[config.mk]
export PLATFORM = ihp-sg13g2
export DESIGN_NAME = topazo_halt_reporter
export DESIGN_NICKNAME = d
export VERILOG_FILES = /design/src/rtl/topazo_halt_reporter.sv
export SDC_FILE = /design/constraint.sdc
export NUM_CORES = 1
export LEC_CHECK = 0
export ABC_AREA = 0
export BUFFER_PORTS_ARGS = -buffer_cell sg13g2_buf_2
export CELL_PAD_IN_SITES_DETAIL_PLACEMENT = 1
export CELL_PAD_IN_SITES_GLOBAL_PLACEMENT = 1
export CORE_ASPECT_RATIO = 0.5
export CORE_MARGIN = 20
export CORE_UTILIZATION = 47
export CTS_CLUSTER_SIZE = 5
export DETAILED_ROUTE_END_ITERATION = 6
export GPL_ROUTABILITY_DRIVEN = 0
export PLACE_DENSITY_LB_ADDON = 0.1
export REMOVE_ABC_BUFFERS = 1
export SLEW_MARGIN = 20
export SYNTH_ARGS = -nofsm -noshare
export SYNTH_HDL_FRONTEND = slang
export SYNTH_SLANG_ARGS = --single-unit
[constraint.sdc]
create_clock -name i_clk -period 1.86 [get_ports i_clk]
set_input_delay 0.372 -clock i_clk [delete_from_list [all_inputs] [get_ports i_clk]]
set_output_delay 0.372 -clock i_clk [all_outputs]
set_load 0.01 [all_outputs]
[src/rtl/topazo_halt_reporter.sv]
//------------------------------------------------------------------------------
// Module   : topazo_halt_reporter
// Brief    : Counts cycles to CPU halt, then sends cycle count, PC and ACC
//            as a 7-byte 8N1 UART packet.
// Revision : 1.0 - initial release
//------------------------------------------------------------------------------
`default_nettype none

module topazo_halt_reporter #(
   parameter int CLKS_PER_BIT = 16
) (
   input  logic        i_clk,
   input  logic        i_reset,
   input  logic        i_halt,
   input  logic [10:0] i_pc,
   input  logic [15:0] i_acc,
   output logic        o_tx,
   output logic        o_busy,
   output logic        o_done
);

   localparam int c_baud_w = (CLKS_PER_BIT > 1) ? $clog2(CLKS_PER_BIT) : 1;
   localparam logic [c_baud_w-1:0] c_baud_last = c_baud_w'(CLKS_PER_BIT - 1);
   localparam logic [c_baud_w-1:0] c_baud_one  = c_baud_w'(1);

   localparam logic [2:0] c_st_idle  = 3'd0;
   localparam logic [2:0] c_st_start = 3'd1;
   localparam logic [2:0] c_st_data  = 3'd2;
   localparam logic [2:0] c_st_stop  = 3'd3;
   localparam logic [2:0] c_st_done  = 3'd4;

   logic [2:0]          r_state;
   logic [15:0]         r_cyc;
   logic [10:0]         r_pc;
   logic [15:0]         r_acc;
   logic [2:0]          r_byte_idx;
   logic [2:0]          r_bit_idx;
   logic [c_baud_w-1:0] r_baud;
   logic                r_tx;
   logic                r_busy;
   logic                r_done;

   logic [7:0]          w_byte;
   logic [2:0]          w_next_bit;
   logic                w_baud_end;

   assign w_next_bit = r_bit_idx + 3'd1;
   assign w_baud_end = (r_baud == c_baud_last);

   always_comb begin
      w_byte = 8'hA5;
      case (r_byte_idx)
         3'd1:    w_byte = r_cyc[15:8];
         3'd2:    w_byte = r_cyc[7:0];
         3'd3:    w_byte = {5'b0, r_pc[10:8]};
         3'd4:    w_byte = r_pc[7:0];
         3'd5:    w_byte = r_acc[15:8];
         3'd6:    w_byte = r_acc[7:0];
         default: w_byte = 8'hA5;
      endcase
   end

   // r_cyc only advances in IDLE, so it doubles as the captured cycle count.
   always_ff @(posedge i_clk) begin
      if (!i_reset) begin
         r_state    <= c_st_idle;
         r_cyc      <= 16'd0;
         r_pc       <= 11'd0;
         r_acc      <= 16'd0;
         r_byte_idx <= 3'd0;
         r_bit_idx  <= 3'd0;
         r_baud     <= '0;
         r_tx       <= 1'b1;
         r_busy     <= 1'b0;
         r_done     <= 1'b0;
      end else begin
         case (r_state)
            c_st_idle: begin
               if (i_halt) begin
                  r_pc       <= i_pc;
                  r_acc      <= i_acc;
                  r_byte_idx <= 3'd0;
                  r_baud     <= '0;
                  r_tx       <= 1'b0;
                  r_busy     <= 1'b1;
                  r_state    <= c_st_start;
               end else if (r_cyc != 16'hFFFF) begin
                  r_cyc <= r_cyc + 16'd1;
               end
            end
            c_st_start: begin
               if (w_baud_end) begin
                  r_baud    <= '0;
                  r_bit_idx <= 3'd0;
                  r_tx      <= w_byte[0];
                  r_state   <= c_st_data;
               end else begin
                  r_baud <= r_baud + c_baud_one;
               end
            end
            c_st_data: begin
               if (w_baud_end) begin
                  r_baud <= '0;
                  if (r_bit_idx == 3'd7) begin
                     r_tx    <= 1'b1;
                     r_state <= c_st_stop;
                  end else begin
                     r_bit_idx <= w_next_bit;
                     r_tx      <= w_byte[w_next_bit];
                  end
               end else begin
                  r_baud <= r_baud + c_baud_one;
               end
            end
            c_st_stop: begin
               if (w_baud_end) begin
                  r_baud <= '0;
                  if (r_byte_idx < 3'd6) begin
                     r_byte_idx <= r_byte_idx + 3'd1;
                     r_tx       <= 1'b0;
                     r_state    <= c_st_start;
                  end else begin
                     r_busy  <= 1'b0;
                     r_done  <= 1'b1;
                     r_state <= c_st_done;
                  end
               end else begin
                  r_baud <= r_baud + c_baud_one;
               end
            end
            c_st_done: begin
               r_tx   <= 1'b1;
               r_busy <= 1'b0;
               r_done <= 1'b1;
            end
            default: begin
               r_state <= c_st_idle;
               r_tx    <= 1'b1;
               r_busy  <= 1'b0;
            end
         endcase
      end
   end

   assign o_tx   = r_tx;
   assign o_busy = r_busy;
   assign o_done = r_done;

endmodule

`default_nettype wire

After elaboration in Yosys (flattened, before gate mapping)
Cells that the tools add are included.
{ "totals": {"register_bits": 59, "inputBits": 30, "out_inout_bits": 3, "wordCells": 91} }
{ "op_classes": {"addsub": 4, "order_cmp": 2, "eq_ne": 21, "muxes": 35, "bitwise_logic": 3, "reduce_logical": 16} }
{ "op_table": {"columns": ["cell", "n"], "rows": [
  ["$pmux W8 S6", 1],
  ["$mux W3", 12],
  ["$add A16 B1 Y16 const B", 1],
  ["$ne A16 B16 Y1 const B", 1],
  ["$ne A2 B2 Y1 const B", 8],
  ["$eq A3 B3 Y1 const B", 5],
  ["$pmux W3 S5", 1],
  ["$eq A3 B2 Y1 const B", 4],
  ["$mux W1", 12],
  ["$pmux W3 S2", 2],
  ["$reduce_and A4 Y1", 3],
  ["$mux W4", 2],
  ["$pmux W4 S2", 1],
  ["$reduce_bool A2 Y1", 4],
  ["$add A3 B1 Y3 const B", 2],
  ["$eq A3 B1 Y1 const B", 2],
  ["$reduce_and A3 Y1", 2],
  ["$reduce_and A6 Y1", 1],
  ["$reduce_and A5 Y1", 1],
  ["$add A4 B1 Y4 const B", 1],
  ["$eq A4 B4 Y1 const B", 1],
  ["$lt A3 B4 Y1 const B", 1],
  ["$pmux W1 S4", 1],
  ["$reduce_and A2 Y1", 2],
  ["other kinds (8)", 10]
]} }

Longest topological paths before layout
Gate-level depths: netlist of run 1.
{ "logic_depth": {"ltp_word": 7, "mapped_depth": 8, "ltp_nobuf": 6} }

Worst setup path after synthesis of run 1
No wires, ideal clock.
{ "synth_timing": {"kind": "input port to flip-flop", "startpoint": "in i_halt", "endpoint": "reg r_cyc[9]", "setup_ns": 0.117, "t_arrival_ns": 1.234, "required_ns": 1.743, "setup_slack_ns": 0.509, "cell_stages": 6, "n_path_buf": 0, "path_cell_list": "nor4_2 > nand4_1 > nor2_2 > nand4_1 > xnor2_1 > and2_1"} }
{ "synth_between": {"elab_chain_len": 2} }
{ "synth_rtl": {"columns": ["item", "line", "source"], "rows": [
  ["from (decl)", "14", "input logic i_halt,"],
  ["$not A1 Y1 (no line)", null, null],
  ["$reduce_and A3 Y1 (no line)", null, null],
  ["to (signal assigned)", "88", "r_cyc <= r_cyc + 16'd1;"],
  ["to (decl)", "33", "logic [15:0] r_cyc;"]
]} }
Every way passes these cells.
A chain may end at the register's enable or synchronous reset.

Worst setup path in the final report of run 1
{ "layout_timing": {"startpoint": "reg r_state[1]", "endpoint": "reg r_acc[11]"} }
{ "layout_between": {"elab_chain_len": 2} }
{ "layout_rtl": {"columns": ["item", "line", "source"], "rows": [
  ["from (decl)", "32", "logic [2:0] r_state;"],
  ["from (signal assigned)", "66", "r_state <= c_st_idle;"],
  ["from (signal assigned)", "86", "r_state <= c_st_start;"],
  ["from (signal assigned)", "96", "r_state <= c_st_data;"],
  ["$logic_not A3 Y1", "77", "case (r_state)"],
  ["$reduce_and A2 Y1 (no line)", null, null],
  ["to (signal assigned)", "81", "r_acc <= i_acc;"],
  ["to (decl)", "35", "logic [15:0] r_acc;"]
]} }
Every way passes these cells.

==> flow_summary.toml, run 1 <==
[finish]
nets = 535
nFillCells = 814
drive_above_1_share_pct = 10.63
seqCellArea_um2 = 2890
multi_input_area_um2 = 2716
insertedDiodeCount = 0
syn2layout_area_growth_pct = 25.40
final_area_um2 = 7408

[placement]
dp_hpwl_um = 9619
dpl_cell_area_um2 = 6632
io_buffers = 32

[sta]
slew_headroom_pct = 86.26
finalCritPeriodShare_pct = 77.99
setup_tns_ps = 0
period_minus_slack_ps = 1451
setup_viol = 0
tightest_slew_ps = 344.5
rsz0062_at_grt = "false"
hold_violations = 0
fmax_ghz = 0.6894
slew_viol_final = 0
finClkSkew_ps = 4.968
drv_fanout = 1

[power]
leakage_nw = 269.4
powerDensity_nw_per_um2 = 504.3
p_sw_share_pct = 16.12
power_frac_clock_pct = 47.4
power_frac_seq_pct = 48.3
power_frac_comb_pct = 4.4
ir_worst_vdd_v = 0.009385
switchingPower_mw = 0.6021
p_int_mw = 3.134

[synth]
synth_area_um2 = 5908
seq_area_frac_synth_pct = 48.93
yosys.area.top_type = "dfrbpq_1"
synth_cell_type_count = 29
synth_top_area_share_pct = 48.93
syn_inst = 387
synth_seq_cells = 59
synth_area_leaders = "dfrbpq_1, nand2_1, a21oi_1"
yosysWarnings = 1
avgSynthCellArea_um2 = 15.27

[cts]
cts_tree = "done"
clk_path_buf_depth = 2
cts_buffers = 17
clk_latency_ps = 290
htree_levels = 4
clk_pin_slew_ps = 30
cts_setup_buffers = 0
cts.sinks = 59
clockRootBuffer = "buf_8"
hold_buffers = 0
cts_resized = 0

[worst_hold_path]
holdPathEnd = "r_acc[15]$_SDFFE_PN0P_"
hold_path.class = "primary input to flip-flop"
hold_path_depth = 3
hp-start = "i_acc[15]"

[route]
num_vias = 2871
via_per_inst = 5.652
firstDrtPassIters = 4
drt_wl_total_um = 12390
wl_per_cell_um = 24.38
drc = 0
drt_iter0_markers = 91
ant_nets = 0

[grt]
antenna_found_initial = 0
grt_pass1_wl_um = 19810
grt.total_usage_pct = 7.432
grt_pass1_vias = 3164
grt_max_degree = 17
gr-total-overflow = 0

[critical_path]
r2r_slack_ps = 410
startpoint_type = "flip-flop"
reg2regPathDepth = 8
required_ps = 2030
critPathKind = "flip-flop to flip-flop"
end_kind = "flip-flop"
r2r_end = "r_acc[11]$_SDFFE_PN0P_"
critPathMaxFanout = 8
r2r_start = "r_state[1]$_SDFFE_PN0P_"
cp.arrival_ps = 1620

[outcome]
violations = "fanout limit"
outcome = "complete, but fails checks"

[flow_run]
cap_violations = 0

[die]
core.rowCount = 20
die_h_um = 119.3
die_w_um = 198.6
design.die.area_um2 = 23680
boundaryPins = 33
taps = 0
core_area_um2 = 11940
initial_core_util_pct = 49.48
==> stage by stage <==
step / setup slack [ps] / hold WS, ps / utilization [%] / power [mW] / std cells
floorplan: 508.6 / 275.5 / - / 1.904 / 424
global placement: 318.4 / 287.0 / 55.55 / 1.968 / 486
detailed placement: 287.5 / 292.9 / 55.55 / 1.978 / 486
CTS: 412.5 / 226.8 / 62.05 / 3.770 / 508
global route: 251.2 / 231.9 / 62.05 / 3.844 / 508
finish: 409.4 / 249.1 / 62.05 / 3.736 / 508
==> registers in the layout, summed over array words and instances, names as in the netlist <==
| register | flops |
|---|---|
| r_byte_idx | 3 |
| r_bit_idx | 3 |
| r_cyc | 16 |
| o_done | 1 |
| r_pc | 11 |
| o_tx | 1 |
| r_baud | 4 |
| r_acc | 16 |
| o_busy | 1 |
| r_state | 3 |
==> cells in the final DEF (no fill, tap or decap), types with 2 or more instances in the layout <==
| master | count |
|---|---|
| nand2_1 | 77 |
| dfrbpq_1 | 59 |
| tiehi | 59 |
| a21oi_1 | 50 |
| buf_2 | 33 |
| nor2_1 | 32 |
| buf_1 | 29 |
| o21ai_1 | 26 |
| inv_1 | 21 |
| buf_16 | 16 |
| a22oi_1 | 12 |
| nand3_1 | 12 |
| nand2b_1 | 10 |
| mux2_1 | 10 |
| and2_1 | 8 |
| nor3_1 | 7 |
| a221oi_1 | 7 |
| xnor2_1 | 7 |
| or2_1 | 5 |
| nand4_1 | 5 |
| xor2_1 | 5 |
| and4_1 | 4 |
| nor2b_1 | 4 |
| nor2_2 | 2 |
| and3_1 | 2 |
| a21o_1 | 2 |
==> how the worst max path moves through the flow <==
stage,cells after the start,from,endpoint
floorplan,6,i_halt,r_cyc[9]$_SDFFE_PN0P_
global placement,7,i_halt,r_cyc[9]$_SDFFE_PN0P_
detailed placement,7,i_halt,r_cyc[9]$_SDFFE_PN0P_
CTS,7,r_state[1]$_SDFFE_PN0P_,r_acc[11]$_SDFFE_PN0P_
global route,7,r_state[1]$_SDFFE_PN0P_,r_acc[11]$_SDFFE_PN0P_
finish,8,r_state[1]$_SDFFE_PN0P_,r_acc[11]$_SDFFE_PN0P_
==> synth_stat cells <==
| cell | instances |
|---|---|
| nand4_1 | 5 |
| and2_1 | 8 |
| xor2_1 | 5 |
| inv_1 | 16 |
| nand2_1 | 77 |
| or2_2 | 1 |
| nor2b_1 | 4 |
| nor4_2 | 1 |
| nor3_1 | 7 |
| and4_1 | 4 |
| buf_8 | 1 |
| nand3_1 | 12 |
| dfrbpq_1 | 59 |
| a21o_1 | 2 |
| and3_1 | 2 |
| a21oi_1 | 50 |
| a221oi_1 | 7 |
| buf_16 | 1 |
| buf_1 | 19 |
| nor2_2 | 2 |
| o21ai_1 | 26 |
| xnor2_1 | 7 |
| nor2_1 | 32 |
| a22oi_1 | 12 |
| nand2b_1 | 10 |
| tiehi | 1 |
| or2_1 | 5 |
| nand3b_1 | 1 |
| mux2_1 | 10 |
==> power by group through the flow <==
| stage | Sequential (mW) | Combinational [mW] | Clock [mW] |
|---|---|---|---|
| floorplan | 1.81 | 0.0923 | 0 |
| global placement | 1.82 | 0.153 | 0 |
| detailed placement | 1.82 | 0.160 | 0 |
| CTS | 1.80 | 0.161 | 1.81 |
| global route | 1.81 | 0.185 | 1.85 |
| finish | 1.80 | 0.163 | 1.77 |
==> cell families after synthesis <==
group,synth area share [%]
simple gates,23.93
compound gates,16.03
flops,48.93
buf+inv,4.976
xor+xnor,2.949
mux,3.071
other cells,0.1229
==> layer usage <==
metal	up-vias	global-route usage (%)	part of all wire [%]	wire length, µm
Metal5	-	0	0	0
Metal4	0	0	1.4	175
Metal3	34	13.02	49	6024
Metal2	1297	17.19	50	6187
Metal1	1540	-	-	-
==> critical path, cell delays in order (launching register included) <==
cell and delay (ps):
dfrbpq_1 190, buf_1 160, nor2_1 170, nand2_1 150
or2_1 180, buf_1 160, buf_1 170, nand2_1 70
a21oi_1 70
==> final cells by class <==
| cell class | count | area share (%) |
|---|---|---|
| tie cells | 59 | 5.780 |
| repair buffers | 62 | 6.882 |
| clock inverters | 5 | 0.3674 |
| multi-input cells | 290 | 36.66 |
| flip-flops and latches | 59 | 39.02 |
| clock buffers | 17 | 10.12 |
| inverters | 16 | 1.176 |
Power figures use the tool's default switching activity.
==> run 2, diff against run 1 <==
- CORE_UTILIZATION: 47 -> 42
- clock period: 1.86 -> 1.3 ns (I/O delays scaled with it)
==> flow_summary.toml, run 2 (same netlist as run 1, synthesis figures left out) <==
[grt]
gr-total-overflow = 0
grt_pass1_vias = 3293
antenna_found_initial = 0
grt.total_usage_pct = 7.296
grt_pass1_wl_um = 21270
grt_max_degree = 17

[placement]
io_buffers = 32
dp.cells = 513
dp_hpwl_um = 10410

[finish]
multi_input_area_um2 = 2740
seqCellArea_um2 = 2890
drive_above_1_share_pct = 13.15
nFillCells = 915
insertedDiodeCount = 0
nets = 567
top_regs = "r_acc: 16 flops, r_cyc: 16 flops, r_pc: 11 flops"
final_cell_mix = "nand2_1, dfrbpq_1, tiehi"
syn2layout_area_growth_pct = 30.87
final_common_cell = "nand2_1"
fin_cells = 540

[worst_hold_path]
hold_path.class = "primary input to flip-flop"
holdPathEnd = "r_pc[8]$_SDFFE_PN0P_"
hold_path_depth = 3
hp-start = "i_pc[8]"

[sta]
period_minus_slack_ps = 1244
tightest_slew_ps = 211.3
fmax_ghz = 0.8041
finalCritPeriodShare_pct = 95.67
setup_viol = 0
drv_fanout = 1
hold_violations = 0
finClkSkew_ps = 3.324
slew_viol_final = 0
slew_headroom_pct = 91.57
rsz0062_at_grt = "false"

[cts]
clockRootBuffer = "buf_8"
cts_buffers = 17
clk_path_buf_depth = 2
hold_buffers = 0
cts.sinks = 59
clk_latency_ps = 290
htree_levels = 4
clk_pin_slew_ps = 30
cts_tree = "done"

[outcome]
violations = "fanout limit"
outcome = "complete, but fails checks"

[power]
finalPower_mw = 5.389
leakage_nw = 335.2
powerDensity_nw_per_um2 = 697.1
ir_worst_vdd_v = 0.007887

[die]
die_w_um = 207.7
taps = 0
design.die.area_um2 = 25730
initial_core_util_pct = 44.43
core_area_um2 = 13300
core.rowCount = 21
die_h_um = 123.9
boundaryPins = 33

[critical_path]
end_kind = "flip-flop"
startpoint_type = "flip-flop"
r2r_slack_ps = 60
reg2regPathDepth = 7
cp.arrival_ps = 1420
critPathKind = "flip-flop to flip-flop"
required_ps = 1480
r2r_end = "r_cyc[8]$_SDFFE_PN0P_"
r2r_start = "r_cyc[3]$_SDFFE_PN0P_"
critPathMaxFanout = 6

[route]
via_per_inst = 5.544
drt_wl_total_um = 13430
firstDrtPassIters = 4
wl_metal3_um = 6149
drc = 0
drt_iter0_markers = 136
ant_nets = 0
num_vias = 2994
wl_per_cell_um = 24.87
drt-metal2-wl_um = 7032
metal4_length_um = 246

[flow_run]
cap_violations = 0
-- run 2: changes by cell type in the layout (fill, tap and decap cells not counted), moves of 2 or more --
cell	change
nor3_1	-2
buf_1	+20
nor3_2	+2
buf_2	+9
buf_8	+3
-- run 2: area by class of cell --
cell class                 count  area share [%]
clock inverter                 5          0.3520
clock buffer                  17           9.693
inverter                      16           1.150
tie                           59           5.539
multi-input combinational    290           35.44
sequential                    59           37.39
timing repair buffer          94           10.44
-- run 2: per-layer routing --
| metal | track usage, % | part of all wire, % | up-vias |
|---|---|---|---|
| Metal1 | - | - | 1615 |
| Metal2 | 17.11 | 52 | 1331 |
| Metal3 | 12.52 | 46 | 48 |
| Metal4 | 0 | 1.8 | 0 |
| Metal5 | 0 | 0 | - |
-- run 2: worst max path at each step --
stage / depth (start not counted) / endpoint / slack [ps] / startpoint
after global routing: 6 / r_cyc[4]$_SDFFE_PN0P_ / 3 / r_cyc[8]$_SDFFE_PN0P_
after floorplan: 6 / r_cyc[9]$_SDFFE_PN0P_ / -30 / r_state[2]$_SDFFE_PN0P_
after global placement: 7 / r_cyc[9]$_SDFFE_PN0P_ / 50 / i_halt
final: 7 / r_cyc[8]$_SDFFE_PN0P_ / 60 / r_cyc[3]$_SDFFE_PN0P_
after CTS: 5 / r_bit_idx[2]$_SDFFE_PN0P_ / 40 / r_baud[0]$_SDFFE_PN0P_
after detailed placement: 8 / r_cyc[3]$_SDFFE_PN0P_ / 10 / i_halt
-- run 2: power breakdown --
part           internal, mW  switching [mW]
combinational         0.111           0.160
sequential             2.55          0.0277
clock                  1.85           0.694
total                  4.51           0.881
-- run 2: stage by stage --
| stage | cell area, µm² | utilization [%] | hold WS (ps) | setup TNS [ps] | setup WS, ps |
|---|---|---|---|---|---|
| final | 7731 | 58.14 | 137.0 | 0 | 56.30 |
| after floorplan | 6122 | - | 275.5 | -25.81 | -25.81 |
| after CTS | 7650 | 57.52 | 119.5 | 0 | 40.90 |
| after global routing | 7731 | 58.14 | 118.8 | 0 | 2.843 |
| after detailed placement | 6873 | 51.69 | 289.4 | 0 | 14.94 |
| after global placement | 6873 | 51.69 | 288.1 | 0 | 50.13 |
-- run 2: critical path, cell delays in order, from the launching register on --
cell,delay (ps)
dfrbpq_1,210
and4_1,210
nand4_1,160
nor2_2,150
buf_1,100
nand3_1,100
xnor2_1,110
and2_1,80
-- run 2: repair_timing --
action,in CTS,in global routing
setup buffers,0,5
gates resized for setup,0,6
setup endpoints to repair,0,23
==> run 3, diff against run 2 <==
- CORE_UTILIZATION: 42 -> 43
- CTS_BUF_LIST: unset -> sg13g2_buf_8
==> flow_summary.toml, run 3 (same netlist as run 1, synthesis figures left out) <==
[outcome]
outcome = "complete, but fails checks"
violations = "fanout limit"

[critical_path]
crit_chain = "buf_8, mux2_1, a22oi_1, a21oi_1, nor3_1, o21ai_1, a21o_1"
crit_slowest_cell = "dfrbpq_1"
startpoint_type = "flip-flop"
cpPeakStageDelay_ps = 260
required_ps = 1410
end_kind = "flip-flop"
critPathKind = "flip-flop to flip-flop"
cp.arrival_ps = 1340
r2r_start = "r_byte_idx[1]$_SDFFE_PN0P_"
worstSetupStartpoint = "r_byte_idx[1]$_SDFFE_PN0P_"
critPathMaxFanout = 8

[placement]
dp_hpwl_um = 10020
io_buffers = 32
dpl_cell_area_um2 = 6860

[die]
die_w_um = 205.8
die_h_um = 122.9
boundaryPins = 33
taps = 0
initial_core_util_pct = 44.94
core_area_um2 = 13150
design.die.area_um2 = 25280
core.rowCount = 21

[sta]
hold_violations = 0
finClkSkew_ps = 4.957
slew_headroom_pct = 90.17
hold_ws_ps = 198.2
setup_viol = 0
period_minus_slack_ps = 1225
slew_viol_final = 0
finalCritPeriodShare_pct = 94.26
drv_fanout = 1
fmax_ghz = 0.8161
tightest_slew_ps = 246.4

[finish]
top_regs = "r_acc: 16 flops, r_cyc: 16 flops, r_pc: 11 flops"
final_area_um2 = 7348
final_cell_mix = "nand2_1, dfrbpq_1, tiehi"
insertedDiodeCount = 0
final_common_cell = "nand2_1"
syn2layout_area_growth_pct = 24.39
nets = 560
drive_above_1_share_pct = 12.38

[route]
drt_iter0_markers = 113
num_vias = 2999
drt_wl_total_um = 12840
via_per_inst = 5.627
drc = 0
ant_nets = 0
wl_per_cell_um = 24.08
firstDrtPassIters = 4

[cts]
clk_pin_slew_ps = 30
cts.sinks = 59
htree_levels = 4
cts_buffers = 17
clk_latency_ps = 230
cts_tree = "done"
clockRootBuffer = "buf_8"
clk_path_buf_depth = 2
hold_buffers = 0

[grt]
grt_max_degree = 17
antenna_found_initial = 0
gr-total-overflow = 0
grt_pass1_vias = 3213
grt.total_usage_pct = 7.074
grt_pass1_wl_um = 20420

[power]
leakage_nw = 340.9
powerDensity_nw_per_um2 = 591.3
ir_worst_vdd_v = 0.02295

[flow_run]
cap_violations = 0

[worst_hold_path]
hp-start = "i_acc[1]"
hold_path.class = "primary input to flip-flop"
## run 3: cell count changes in the layout (fill, tap and decap cells not counted), sizes merged
cell,change
buf,-7
## run 3: critical path, delay by kind of cell, from the launching register on
family | cells | cell delay (ps)
buffers and inverters | 1 | 130
multiplexers | 1 | 160
flip-flops | 1 | 260
AND/OR/NAND/NOR | 1 | 130
AO/OA/AOI/OAI | 4 | 440
## run 3: metrics by stage
step	setup TNS (ps)	util [%]	worst slack, ps	power [mW]	cells
after floorplan	-25.81	-	-25.81	2.725	424
after global placement	0	52.19	32.91	2.828	509
after detailed placement	0	52.19	2.809	2.841	509
after CTS	0	55.45	14.58	4.359	531
after global routing	-176.9	55.90	-29.72	4.478	533
final	0	55.90	74.67	4.345	533
## run 3: what timing repair did
item / 4_1_cts / 5_1_grt
setup buffers: 0 / 2
endpoints found under the setup margin: 0 / 28
resized for setup: 0 / 3
endpoints found under the hold margin: 0 / 0
## run 3: layer usage
metal / vias up / share of wire (%) / wire length [µm] / GRT usage, %
Metal1: 1602 / - / - / -
Metal4: 2 / 1.1 / 136 / 0
Metal3: 38 / 47 / 5997 / 11.94
Metal5: - / 0.047 / 6 / 0
Metal2: 1357 / 52 / 6695 / 16.87
## run 3: worst paths after layout
kind / to / slack, ps / cells after the start
max: o_tx$_SDFFE_PN1P_ / 70 / 7
min: r_acc[1]$_SDFFE_PN0P_ / 200 / 3
max reg2reg: o_tx$_SDFFE_PN1P_ / 70 / 7
min reg2reg: r_acc[10]$_SDFFE_PN0P_ / 300 / 2
## run 3: area by class of cell
cell class,count,area [µm²]
Multi-Input combinational cell,290,2729
Tie cell,59,428.2
Clock inverter,5,27.22
Timing Repair Buffer,87,785.6
Clock buffer,17,401.0
Sequential cell,59,2890
Fill cell,940,5797
Inverter,16,87.09
## run 3: report_power, final
| group | internal [mW] | switching (mW) | total, mW |
|---|---|---|---|
| sequential | 2.55 | 0.0278 | 2.58 |
| combinational | 0.106 | 0.156 | 0.262 |
| clock | 0.960 | 0.548 | 1.51 |
| total | 3.61 | 0.732 | 4.35 |
